==> src/rtl/switch_allocator_pkg.sv <==
// Shared constants for the mesh router switch allocator: address/direction
// widths, port numbering, direction encodings and the direction-to-port map.
package switch_allocator_pkg;

    localparam int unsigned ADDR_SZ  = 4;
    localparam int unsigned BITS_DIR = 3;
    localparam int unsigned NPORTS   = 5;
    localparam int unsigned SEL_W    = 3;
    localparam int unsigned MESH_DIM = 3;

    // Routing directions as produced by routing_table.
    typedef enum logic [BITS_DIR-1:0] {
        DIR_LOCAL = 3'd0,
        DIR_NORTH = 3'd1,
        DIR_EAST  = 3'd2,
        DIR_SOUTH = 3'd3,
        DIR_WEST  = 3'd4
    } dir_e;

    // Router port indices.
    localparam logic [SEL_W-1:0] PORT_N = 3'd0;
    localparam logic [SEL_W-1:0] PORT_E = 3'd1;
    localparam logic [SEL_W-1:0] PORT_S = 3'd2;
    localparam logic [SEL_W-1:0] PORT_W = 3'd3;
    localparam logic [SEL_W-1:0] PORT_L = 3'd4;

    typedef enum logic {
        OUT_IDLE,
        OUT_LOCKED
    } out_state_e;

    function automatic logic [SEL_W-1:0] dir_to_port(input logic [BITS_DIR-1:0] dir);
        case (dir)
            DIR_NORTH: return PORT_N;
            DIR_EAST:  return PORT_E;
            DIR_SOUTH: return PORT_S;
            DIR_WEST:  return PORT_W;
            default:   return PORT_L;
        endcase
    endfunction

    // Round-robin pointer advance: one past the winner, wrapping at NPORTS.
    function automatic logic [SEL_W-1:0] next_ptr(input logic [SEL_W-1:0] idx);
        return (idx == SEL_W'(NPORTS - 1)) ? '0 : idx + 1'b1;
    endfunction

endpackage

==> src/rtl/switch_allocator_routing_table.sv <==
// XY dimension-ordered routing for the 3x3 mesh. Node address = y*3 + x,
// y grows southward, x grows eastward. X is resolved before Y.
module routing_table
    import switch_allocator_pkg::*;
(
    input  logic [ADDR_SZ-1:0]  id,
    input  logic [ADDR_SZ-1:0]  dest,
    output logic [BITS_DIR-1:0] dir
);

    logic [ADDR_SZ-1:0] cur_x;
    logic [ADDR_SZ-1:0] cur_y;
    logic [ADDR_SZ-1:0] dst_x;
    logic [ADDR_SZ-1:0] dst_y;

    // Split addresses into mesh coordinates and pick the XY direction.
    always_comb begin
        cur_x = id   % ADDR_SZ'(MESH_DIM);
        cur_y = id   / ADDR_SZ'(MESH_DIM);
        dst_x = dest % ADDR_SZ'(MESH_DIM);
        dst_y = dest / ADDR_SZ'(MESH_DIM);
        if (dst_x > cur_x) begin
            dir = DIR_EAST;
        end else if (dst_x < cur_x) begin
            dir = DIR_WEST;
        end else if (dst_y > cur_y) begin
            dir = DIR_SOUTH;
        end else if (dst_y < cur_y) begin
            dir = DIR_NORTH;
        end else begin
            dir = DIR_LOCAL;
        end
    end

endmodule

==> src/rtl/switch_allocator_rr_arbiter.sv <==
// Combinational round-robin arbiter: first request found searching upward
// from ptr, wrapping past the last port back to port 0.
module rr_arbiter
    import switch_allocator_pkg::*;
(
    input  logic [NPORTS-1:0] req,
    input  logic [SEL_W-1:0]  ptr,
    output logic [NPORTS-1:0] gnt,
    output logic [SEL_W-1:0]  idx,
    output logic              any
);

    logic [SEL_W:0]   sum;
    logic [SEL_W-1:0] cand;

    // Rotating priority search starting at ptr.
    always_comb begin
        gnt  = '0;
        idx  = '0;
        any  = 1'b0;
        sum  = '0;
        cand = '0;
        for (int unsigned step = 0; step < NPORTS; step++) begin
            sum = {1'b0, ptr} + (SEL_W + 1)'(step);
            if (sum >= (SEL_W + 1)'(NPORTS)) begin
                sum = sum - (SEL_W + 1)'(NPORTS);
            end
            cand = sum[SEL_W-1:0];
            if (!any && req[cand]) begin
                gnt[cand] = 1'b1;
                idx       = cand;
                any       = 1'b1;
            end
        end
    end

endmodule

==> src/rtl/switch_allocator.sv <==
// Wormhole switch allocator for one mesh router: routes head flits, arbitrates
// each output round-robin, and holds an output locked to its winning input
// until that packet's tail flit has been granted.
module switch_allocator
    import switch_allocator_pkg::*;
(
    input  logic                      clk,
    input  logic                      rst_n,
    input  logic [ADDR_SZ-1:0]        id,
    input  logic [NPORTS-1:0]         in_valid,
    input  logic [NPORTS-1:0]         in_head,
    input  logic [NPORTS-1:0]         in_tail,
    input  logic [NPORTS*ADDR_SZ-1:0] in_dest,
    input  logic [NPORTS-1:0]         out_ready,
    output logic [NPORTS-1:0]         grant,
    output logic [NPORTS*SEL_W-1:0]   xbar_sel,
    output logic [NPORTS-1:0]         xbar_valid,
    output logic                      proto_err
);

    out_state_e       state    [NPORTS];
    out_state_e       state_n  [NPORTS];
    logic [SEL_W-1:0] owner    [NPORTS];
    logic [SEL_W-1:0] owner_n  [NPORTS];
    logic [SEL_W-1:0] rr_ptr   [NPORTS];
    logic [SEL_W-1:0] rr_ptr_n [NPORTS];
    logic             proto_err_n;

    logic [BITS_DIR-1:0] dir      [NPORTS];
    logic [SEL_W-1:0]    route    [NPORTS];
    logic [NPORTS-1:0]   owner_oh [NPORTS];
    logic [NPORTS-1:0]   locked_in;
    logic [NPORTS-1:0]   req      [NPORTS];
    logic [NPORTS-1:0]   arb_gnt  [NPORTS];
    logic [SEL_W-1:0]    arb_idx  [NPORTS];
    logic                arb_any  [NPORTS];

    logic [NPORTS-1:0]       grant_c;
    logic [NPORTS-1:0]       xv_c;
    logic [NPORTS*SEL_W-1:0] sel_c;
    logic [NPORTS-1:0]       fire;

    // Per-port routing lookup and per-output arbiter.
    for (genvar p = 0; p < NPORTS; p++) begin : g_port
        routing_table u_rt (
            .id   (id),
            .dest (in_dest[p*ADDR_SZ +: ADDR_SZ]),
            .dir  (dir[p])
        );

        assign route[p] = dir_to_port(dir[p]);

        rr_arbiter u_arb (
            .req (req[p]),
            .ptr (rr_ptr[p]),
            .gnt (arb_gnt[p]),
            .idx (arb_idx[p]),
            .any (arb_any[p])
        );
    end

    // Decode owners and flag inputs currently holding a locked output.
    always_comb begin
        locked_in = '0;
        for (int unsigned o = 0; o < NPORTS; o++) begin
            owner_oh[o] = '0;
            for (int unsigned k = 0; k < NPORTS; k++) begin
                if (owner[o] == SEL_W'(k)) begin
                    owner_oh[o][k] = 1'b1;
                end
            end
            if (state[o] == OUT_LOCKED) begin
                locked_in = locked_in | owner_oh[o];
            end
        end
    end

    // Head flits request the output they route to, unless already owning a lock.
    always_comb begin
        for (int unsigned o = 0; o < NPORTS; o++) begin
            req[o] = '0;
            for (int unsigned i = 0; i < NPORTS; i++) begin
                req[o][i] = in_valid[i] & in_head[i] & ~locked_in[i] &
                            (route[i] == SEL_W'(o));
            end
        end
    end

    // Per-output next state, grants and crossbar controls.
    always_comb begin
        state_n     = state;
        owner_n     = owner;
        rr_ptr_n    = rr_ptr;
        proto_err_n = proto_err;
        grant_c     = '0;
        xv_c        = '0;
        sel_c       = '0;
        fire        = '0;
        for (int unsigned o = 0; o < NPORTS; o++) begin
            case (state[o])
                OUT_LOCKED: begin
                    sel_c[o*SEL_W +: SEL_W] = owner[o];
                    fire[o] = (|(owner_oh[o] & in_valid)) & out_ready[o];
                    if (fire[o]) begin
                        xv_c[o] = 1'b1;
                        grant_c = grant_c | owner_oh[o];
                        if (|(owner_oh[o] & in_tail)) begin
                            state_n[o] = OUT_IDLE;
                        end
                        if (|(owner_oh[o] & in_head)) begin
                            proto_err_n = 1'b1;
                        end
                    end
                end
                default: begin
                    if (out_ready[o] && arb_any[o]) begin
                        xv_c[o] = 1'b1;
                        sel_c[o*SEL_W +: SEL_W] = arb_idx[o];
                        grant_c = grant_c | arb_gnt[o];
                        rr_ptr_n[o] = next_ptr(arb_idx[o]);
                        // single-flit packets leave the output free
                        if ((arb_gnt[o] & in_tail) == '0) begin
                            state_n[o] = OUT_LOCKED;
                            owner_n[o] = arb_idx[o];
                        end
                    end
                end
            endcase
        end
    end

    // Hold all datapath controls quiet while reset is asserted.
    always_comb begin
        grant      = rst_n ? grant_c : '0;
        xbar_valid = rst_n ? xv_c    : '0;
        xbar_sel   = rst_n ? sel_c   : '0;
    end

    // State, owner, pointer and sticky error registers.
    always_ff @(posedge clk or negedge rst_n) begin
        if (!rst_n) begin
            for (int unsigned o = 0; o < NPORTS; o++) begin
                state[o]  <= OUT_IDLE;
                owner[o]  <= '0;
                rr_ptr[o] <= '0;
            end
            proto_err <= 1'b0;
        end else begin
            state     <= state_n;
            owner     <= owner_n;
            rr_ptr    <= rr_ptr_n;
            proto_err <= proto_err_n;
        end
    end

endmodule

==> config.mk <==
export PLATFORM = asap7
export DESIGN_NAME = switch_allocator
export DESIGN_NICKNAME = d
export VERILOG_FILES = /design/src/rtl/switch_allocator_pkg.sv /design/src/rtl/switch_allocator_routing_table.sv /design/src/rtl/switch_allocator_rr_arbiter.sv /design/src/rtl/switch_allocator.sv
export SDC_FILE = /design/constraint.sdc
export NUM_CORES = 1
export LEC_CHECK = 0
export BUFFER_PORTS_ARGS = -buffer_cell BUFx2_ASAP7_75t_R
export CORE_UTILIZATION = 45
export CORNER = WC
export DETAILED_ROUTE_END_ITERATION = 8
export GPL_ROUTABILITY_DRIVEN = 0
export PLACE_DENSITY = 0.7
export SLEW_MARGIN = 20
export SYNTH_ARGS = -nofsm -noshare
export SYNTH_HDL_FRONTEND = slang
export SYNTH_SLANG_ARGS = --single-unit
==> constraint.sdc <==
# times in ps, capacitances in fF
create_clock -name clk -period 2360 [get_ports clk]
set_input_delay 236 -clock clk [delete_from_list [all_inputs] [get_ports clk]]
set_output_delay 236 -clock clk [all_outputs]
set_load 2 [all_outputs]
==> key figures, run 1 <==
Status
  – Status: complete, no violations

GRT
  – Largest net degree at the start of global routing: 35
  – GRT Util Overall: 0.1164
  – Overflow after GRT: 0
  – First-pass GRT wire length: about 6.6 mm
  – Number of global-route vias before repair: 12619

Hold path
  – Worst hold endpoint: rr_ptr[3]$_DFFE_PN0P_
  – Hold path cells: 1
  – Hold Path Origin: rr_ptr[3]$_DFFE_PN0P_
  – HP Class: reg2reg

Setup path
  – Crit-path max cell delay: 120 ps
  – CP Launch Type: input pin
  – Most used cell, CP: BUFx2
  – Top cell family by delay on the critical path: compound AO/OA/AOI/OAI gates
  – Setup CP Type: in2out
  – Crit end category: primary output
  – R2R setup slack: approximately 1200 ps
  – Crit path cell chain: BUFx2 > INVx1 > OA211x2 > AOI211x1 > BUFx2 > XNOR2x2 > AO32x1 > NAND2x1 > AOI21x1 > AOI22x1 > OA211x2 > AND4x1 > AND2x2 > AO221x1 > AND2x2 > AOI221x1 > AOI21x1 > BUFx2
  – Register-to-Register Path Depth: 15
  – Crit-path slowest cell: INVx1
  – RR Endpoint: owner[3]$_DFFE_PN0P_
  – WP data required: 2124 ps
  – R2r startpoint: owner[9]$_DFFE_PN0P_
  – Worst-path maximum fanout: 30
  – CP Buf/Inv Count: 4
  – Arr. time, crit path: 1456 ps

Layout
  – Ant. Diodes: 0
  – Multi-input logic area: 129.7 sq um
  – Area growth syn-to-layout: 2.949%
  – # fillers: 1876
  – Nets: 1525
  – FF/Latch Area: 13.65 sq um
  – Post-route design area: about 160 sq um
  – Share of cells above drive strength 1: 0.3385

Die
  – IO Count: 72
  – Die height: 20.60 um
  – Initial core utilization: 0.4566
  – Die Wd: 20.60 um
  – Core area: 341.1 sq um
  – Standard-cell rows: 68
  – Die area: approximately 420 sq um

Logic synthesis
  – Number of synthesized register bits: 36
  – Mapped Area: 155.7 sq um
  – Cell variety after synth: 46
  – Post-Syn Instances: 1455
  – Top FF cell, synth: DFFASRHQNx1
  – Syn avg cell area: 0.1070 sq um
  – Seq/Total Area, Yosys: 0.08763
  – Async set-reset flop share out of synthesis: 1.000
  – Warnings, synthesis: 1

Timing
  – Final setup viols: 0
  – RSZ-0062 raised after global routing: false
  – Slew margin rel.: 0.2867
  – Post-Route Setup TNS: 0 ps
  – Post-Route Skew: 6.232 ps
  – Final hold vios: 0
  – Max-slew violations: 0
  – FMAX: about 590 MHz
  – Period minus WS final: 1692 ps
  – Worst-margin pin slew: 228.3 ps
  – Final setup margin: 668.2 ps
  – Tcrit/Tclk final: 0.7168

Power and ir drop
  – Clk pwr share: 0.040
  – Combinational Power Share: 0.827
  – Net Sw Frac: 0.5170
  – P_leak: 1875 nW
  – Cell Pwr Density: around 1600 nW/um^2
  – P_sw: about 130 uW
  – Reg power frac: 0.132
  – Int Power: 118.4 uW
  – Max VDD drop: 0.5673 mV

Detailed routing
  – Antenna viol nets, final: 0
  – TritonRoute pass-1 iters: 4
  – DRC Markers: 0
  – Vias per cell: between 9 and 10
  – Routed WL per cell: ~2.7 um
  – Initial drt markers: 431
  – Routed vias: ~15000
  – Total Wirelength: around 4.3 mm

Place
  – DP Area: 159.2 sq um
  – Port Buf Inserts: 71
  – Post-DP HPWL: 3.450 mm
  – Dpl ws: around 700 ps

Clock network
  – Post-CTS setup buffers: 0
  – # hold bufs at CTS: 0
  – CTS max path bufs: 2
  – Clock Latency Late Sink: 83 ps
  – TritonCTS clock tree: built
  – Clock Tree Root: BUFx4
  – H-tree Lvls: 2
  – CTS sink cnt: 36
  – Worst-path clk slew: 33 ps
  – Number of buffers created by CTS: 5
  – CTS resizes: 0

Run
  – Max Cap Violations: 0
[state kept, by name (all words and copies together) (netlist names)]
| name | count |
|---|---|
| owner | 15 |
| state | 5 |
| rr_ptr | 15 |
| proto_err | 1 |
[synthesized netlist by cell type (all sizes together) (36+ instances only)]
master       n  area [sq um]
NOR2        61         5.336
OA21        91         9.287
AO221       41         5.978
DFFASRHQN   36         13.65
AND3       135         11.81
AND4        40         4.097
AND2       152         13.30
OR3         69         6.036
OA211       43         5.016
AO21       120         10.53
BUF         94         7.421
NAND2      100         8.748
AO32        45         5.249
INV        113         4.957
[layout make-up]
class | count | area share
Clock inverter | 1 | 0.0004547
Timing Repair Buffer | 76 | 0.03529
Inverter | 113 | 0.03092
Clock buffer | 7 | 0.004911
Tap cell | 136 | 0.02474
Sequential cell | 36 | 0.08512
Tie cell | 36 | 0.009822
Multi-Input combinational cell | 1211 | 0.8087
[worst max-delay path by stage]
stage / endpoint / slack (ps) / start / cells after the start
2_1_floorplan: grant[4] / 1078 / id[3] / 16
3_3_place_gp: grant[4] / 712 / id[3] / 17
3_5_place_dp: grant[4] / 697 / id[3] / 17
4_1_cts: grant[4] / 695 / id[3] / 17
5_1_grt: grant[4] / 642 / id[3] / 17
6_report: grant[1] / 668 / id[3] / 18
[routing by layer]
metal,GRT usage,vias up,wire length (um)
M7,0,-,0
M6,0,0,0
M5,0.01879,2,88
M4,0.01739,82,609
M3,0.2391,1391,2129
M2,0.2856,8033,1499
M1,-,5486,-
[cell families after synthesis]
family                     share of synthesized area
and+or+nand+nor                               0.3876
AOI/OAI and AO/OA                             0.4036
buffers and inverters                        0.07949
DFF                                          0.08763
xor gates and xnor gates                     0.03296
adders and majority gates                   0.008426
other                                      0.0002809
[cell usage in the layout (no fill, tap or decap), types with 6 or more instances in the layout]
cell / n
OR3x1: 69
DFFASRHQNx1: 36
AOI22x1: 18
OA31x2: 11
OA21x2: 91
AO22x1: 19
AO32x1: 45
OR2x2: 31
AOI221x1: 12
OA211x2: 43
AO221x1: 41
AOI21x1: 31
OA33x2: 6
OR4x1: 35
OR5x1: 8
NAND2x1: 100
AND4x1: 39
AO31x2: 6
NOR3x1: 10
INVx1: 112
AOI211x1: 9
AND5x1: 11
AND3x1: 135
OA22x2: 9
XNOR2x2: 27
NOR2x1: 61
BUFx2: 75
OAI21x1: 25
AND2x2: 152
AO211x2: 12
AO21x1: 118
TIEHIx1: 36
MAJx2: 10
[power by group through the flow]
stage	clock (mW)	sequential [mW]	combinational, mW
floorplan	0	0.0230	0.188
finish	0.0101	0.0329	0.206
detailed placement	0	0.0327	0.202
global placement	0	0.0327	0.201
global route	0.0105	0.0334	0.213
CTS	0.0101	0.0325	0.203
[through the flow]
step / hold WS [ps] / instances / power (mW) / utilization
after global placement: 118.5 / 1606 / 0.2335 / 0.4668
after floorplan: 106.9 / 1490 / 0.2108 / -
after detailed placement: 117.6 / 1606 / 0.2350 / 0.4668
after global routing: 120.2 / 1616 / 0.2570 / 0.4701
after CTS: 117.6 / 1614 / 0.2453 / 0.4693
final: 120.0 / 1616 / 0.2491 / 0.4701
No activity file was read; power rests on OpenSTA's default activity.
==> run 2: changes to the inputs <==
--- a/config.mk
+++ b/config.mk
@@ -10,7 +10,7 @@
 export CORNER = WC
 export DETAILED_ROUTE_END_ITERATION = 8
 export GPL_ROUTABILITY_DRIVEN = 0
-export PLACE_DENSITY = 0.7
+export PLACE_DENSITY = 0.72
 export SLEW_MARGIN = 20
 export SYNTH_ARGS = -nofsm -noshare
 export SYNTH_HDL_FRONTEND = slang
==> constraint.sdc (replaced) <==
# times in ps, capacitances in fF
create_clock -name clk -period 1432 [get_ports clk]
set_input_delay 143.2 -clock clk [delete_from_list [all_inputs] [get_ports clk]]
set_output_delay 143.2 -clock clk [all_outputs]
set_load 2 [all_outputs]
==> key figures, run 2 (synthesis gave the netlist of run 1 again) <==
Status
  – Status: complete, no violations

Setup path
  – Register-to-Register Path Depth: 15
  – WP data required: 1289 ps
  – CP Launch Type: input pin
  – Top cell family by delay on the critical path: compound AO/OA/AOI/OAI gates
  – CP Buf/Inv Count: 4
  – Arr. time, crit path: 1199 ps
  – Crit-path slowest cell: AND3x1
  – Setup CP Type: in2out
  – R2R setup slack: 363 ps
  – Most used cell, CP: BUFx2
  – R2r startpoint: owner[3]$_DFFE_PN0P_
  – Crit path cell chain: BUFx2 > INVx2 > OA31x2 > AO221x1 > BUFx2 > AND3x1 > OAI21x1 > AOI221x1 > AND3x1 > AOI21x1 > OA211x2 > AND2x2 > OA211x2 > OR3x1 > AND2x2 > OR4x1 > OA21x2 > BUFx2
  – Crit end category: primary output
  – Critical Path Source: id[0]
  – Worst-path maximum fanout: 21
  – Crit-path max cell delay: 101 ps
  – Crit path to: grant[4]
  – RR Endpoint: owner[5]$_DFFE_PN0P_
  – Cell depth of the worst setup path: 18

Layout
  – Final std cells w/o fill: 1617
  – Leading cell types in the layout, fill and taps excluded: AND2x2 (152), AND3x1 (135), AO21x1 (118)
  – Commonest non-fill, non-tap cell in the layout: AND2x2
  – Area growth syn-to-layout: 2.911%
  – Biggest regs: owner: 15 flops, rr_ptr: 15 flops, state: 5 flops
  – Nets: 1526
  – Ant. Diodes: 0
  – Share of cells above drive strength 1: 0.3390

Timing
  – Slew margin rel.: 0.3646
  – RSZ-0062 raised after global routing: false
  – Final hold vios: 0
  – Post-Route Skew: ~5.4 ps
  – Worst hold margin: 94.59 ps
  – Period minus WS final: 1342 ps
  – Max-slew violations: 0
  – Tcrit/Tclk final: 0.9373
  – Final setup viols: 0
  – FMAX: 745.1 MHz
  – Final setup margin: 89.81 ps
  – Worst-margin pin slew: roughly 200 ps
  – Post-Route Setup TNS: 0 ps

Die
  – Initial core utilization: 0.4566
  – Die Wd: 20.60 um
  – IO Count: 72
  – Die height: about 20 um
  – Core area: 341.1 sq um
  – Standard-cell rows: between 60 and 70
  – Die area: 424.4 sq um

Detailed routing
  – Total Wirelength: approximately 4.3 mm
  – Initial drt markers: between 400 and 500
  – Routed WL per cell: 2.673 um
  – Antenna viol nets, final: 0
  – Vias per cell: 9.271
  – TritonRoute pass-1 iters: 4
  – DRC Markers: 0
  – Routed vias: 14992

Place
  – Dpl ws: 108.6 ps
  – Post-DP HPWL: ~3.5 mm
  – Cell count after placement: ~1600
  – Port Buf Inserts: a little over 70

Clock network
  – # hold bufs at CTS: 0
  – Worst-path clk slew: 35 ps
  – CTS max path bufs: 2
  – TritonCTS clock tree: built
  – Clock Tree Root: BUFx4
  – H-tree Lvls: 2
  – CTS resizes: 0
  – CTS sink cnt: 36
  – Clock Latency Late Sink: 82 ps
  – Number of buffers created by CTS: 5
  – Post-CTS setup buffers: 0

Power and ir drop
  – Max VDD drop: about 0.94 mV
  – P_leak: 1873 nW
  – Cell Pwr Density: roughly 2500 nW/um^2

GRT
  – First-pass GRT wire length: between 6 and 7 mm
  – Overflow after GRT: 0
  – GRT Util Overall: 0.1163
  – Number of global-route vias before repair: 12637
  – Largest net degree at the start of global routing: 31

Run
  – Max Cap Violations: 0

Hold path
  – HP Class: in2async
## run 2: cell count changes in the layout (fill, tap and decap cells not counted)
cell    change
BUFx2       +3
BUFx10      -1
BUFx4f      -1
BUFx6f      -1
BUFx8       +1
INVx3       -1
INVx4       +1
## run 2: power by group
part	internal, mW	total (mW)	switching, mW
combinational	0.155	0.338	0.181
sequential	0.0322	0.0538	0.0215
clock	0.00758	0.0160	0.00844
total	0.195	0.408	0.211
## run 2: worst min path at each step
stage,from,end,slack [ps],cells after the start
CTS,rst_n,owner[3]$_DFFE_PN0P_,94,1
global placement,state[1]$_DFF_PN0_,state[1]$_DFF_PN0_,117,1
floorplan,state[1]$_DFF_PN0_,state[1]$_DFF_PN0_,107,2
global route,rst_n,rr_ptr[5]$_DFFE_PN0P_,97,1
detailed placement,state[1]$_DFF_PN0_,state[1]$_DFF_PN0_,118,1
finish,rst_n,rr_ptr[5]$_DFFE_PN0P_,95,1
## run 2: metal layers
| metal | GRT usage | vias up | share of wire | wire length, um |
|---|---|---|---|---|
| M7 | 0 | - | 0 | 0 |
| M1 | - | 5488 | - | - |
| M6 | 0 | 0 | 0.00093 | 4 |
| M5 | 0.01812 | 6 | 0.022 | 96 |
| M2 | 0.2799 | 7951 | 0.34 | 1482 |
| M4 | 0.02258 | 115 | 0.15 | 628 |
| M3 | 0.2399 | 1432 | 0.49 | 2111 |
## run 2: area by class of cell
cell class,instances,area [sq um]
fill,1828,180.8
multi-input combinational,1211,129.7
sequential,36,13.65
timing repair buffer,77,5.613
inverter,113,4.957
tap,136,3.966
tie,36,1.575
clock buffer,7,0.7582
clock inverter,1,0.08748
## run 2: metrics by stage
stage | area (sq um) | util | power [mW]
after CTS | 160.3 | 0.4699 | 0.4023
after global placement | 159.4 | 0.4674 | 0.3827
after global routing | 160.3 | 0.4699 | 0.4217
after floorplan | 157.3 | - | 0.3463
final | 160.3 | 0.4699 | 0.4075
after detailed placement | 159.4 | 0.4674 | 0.3861
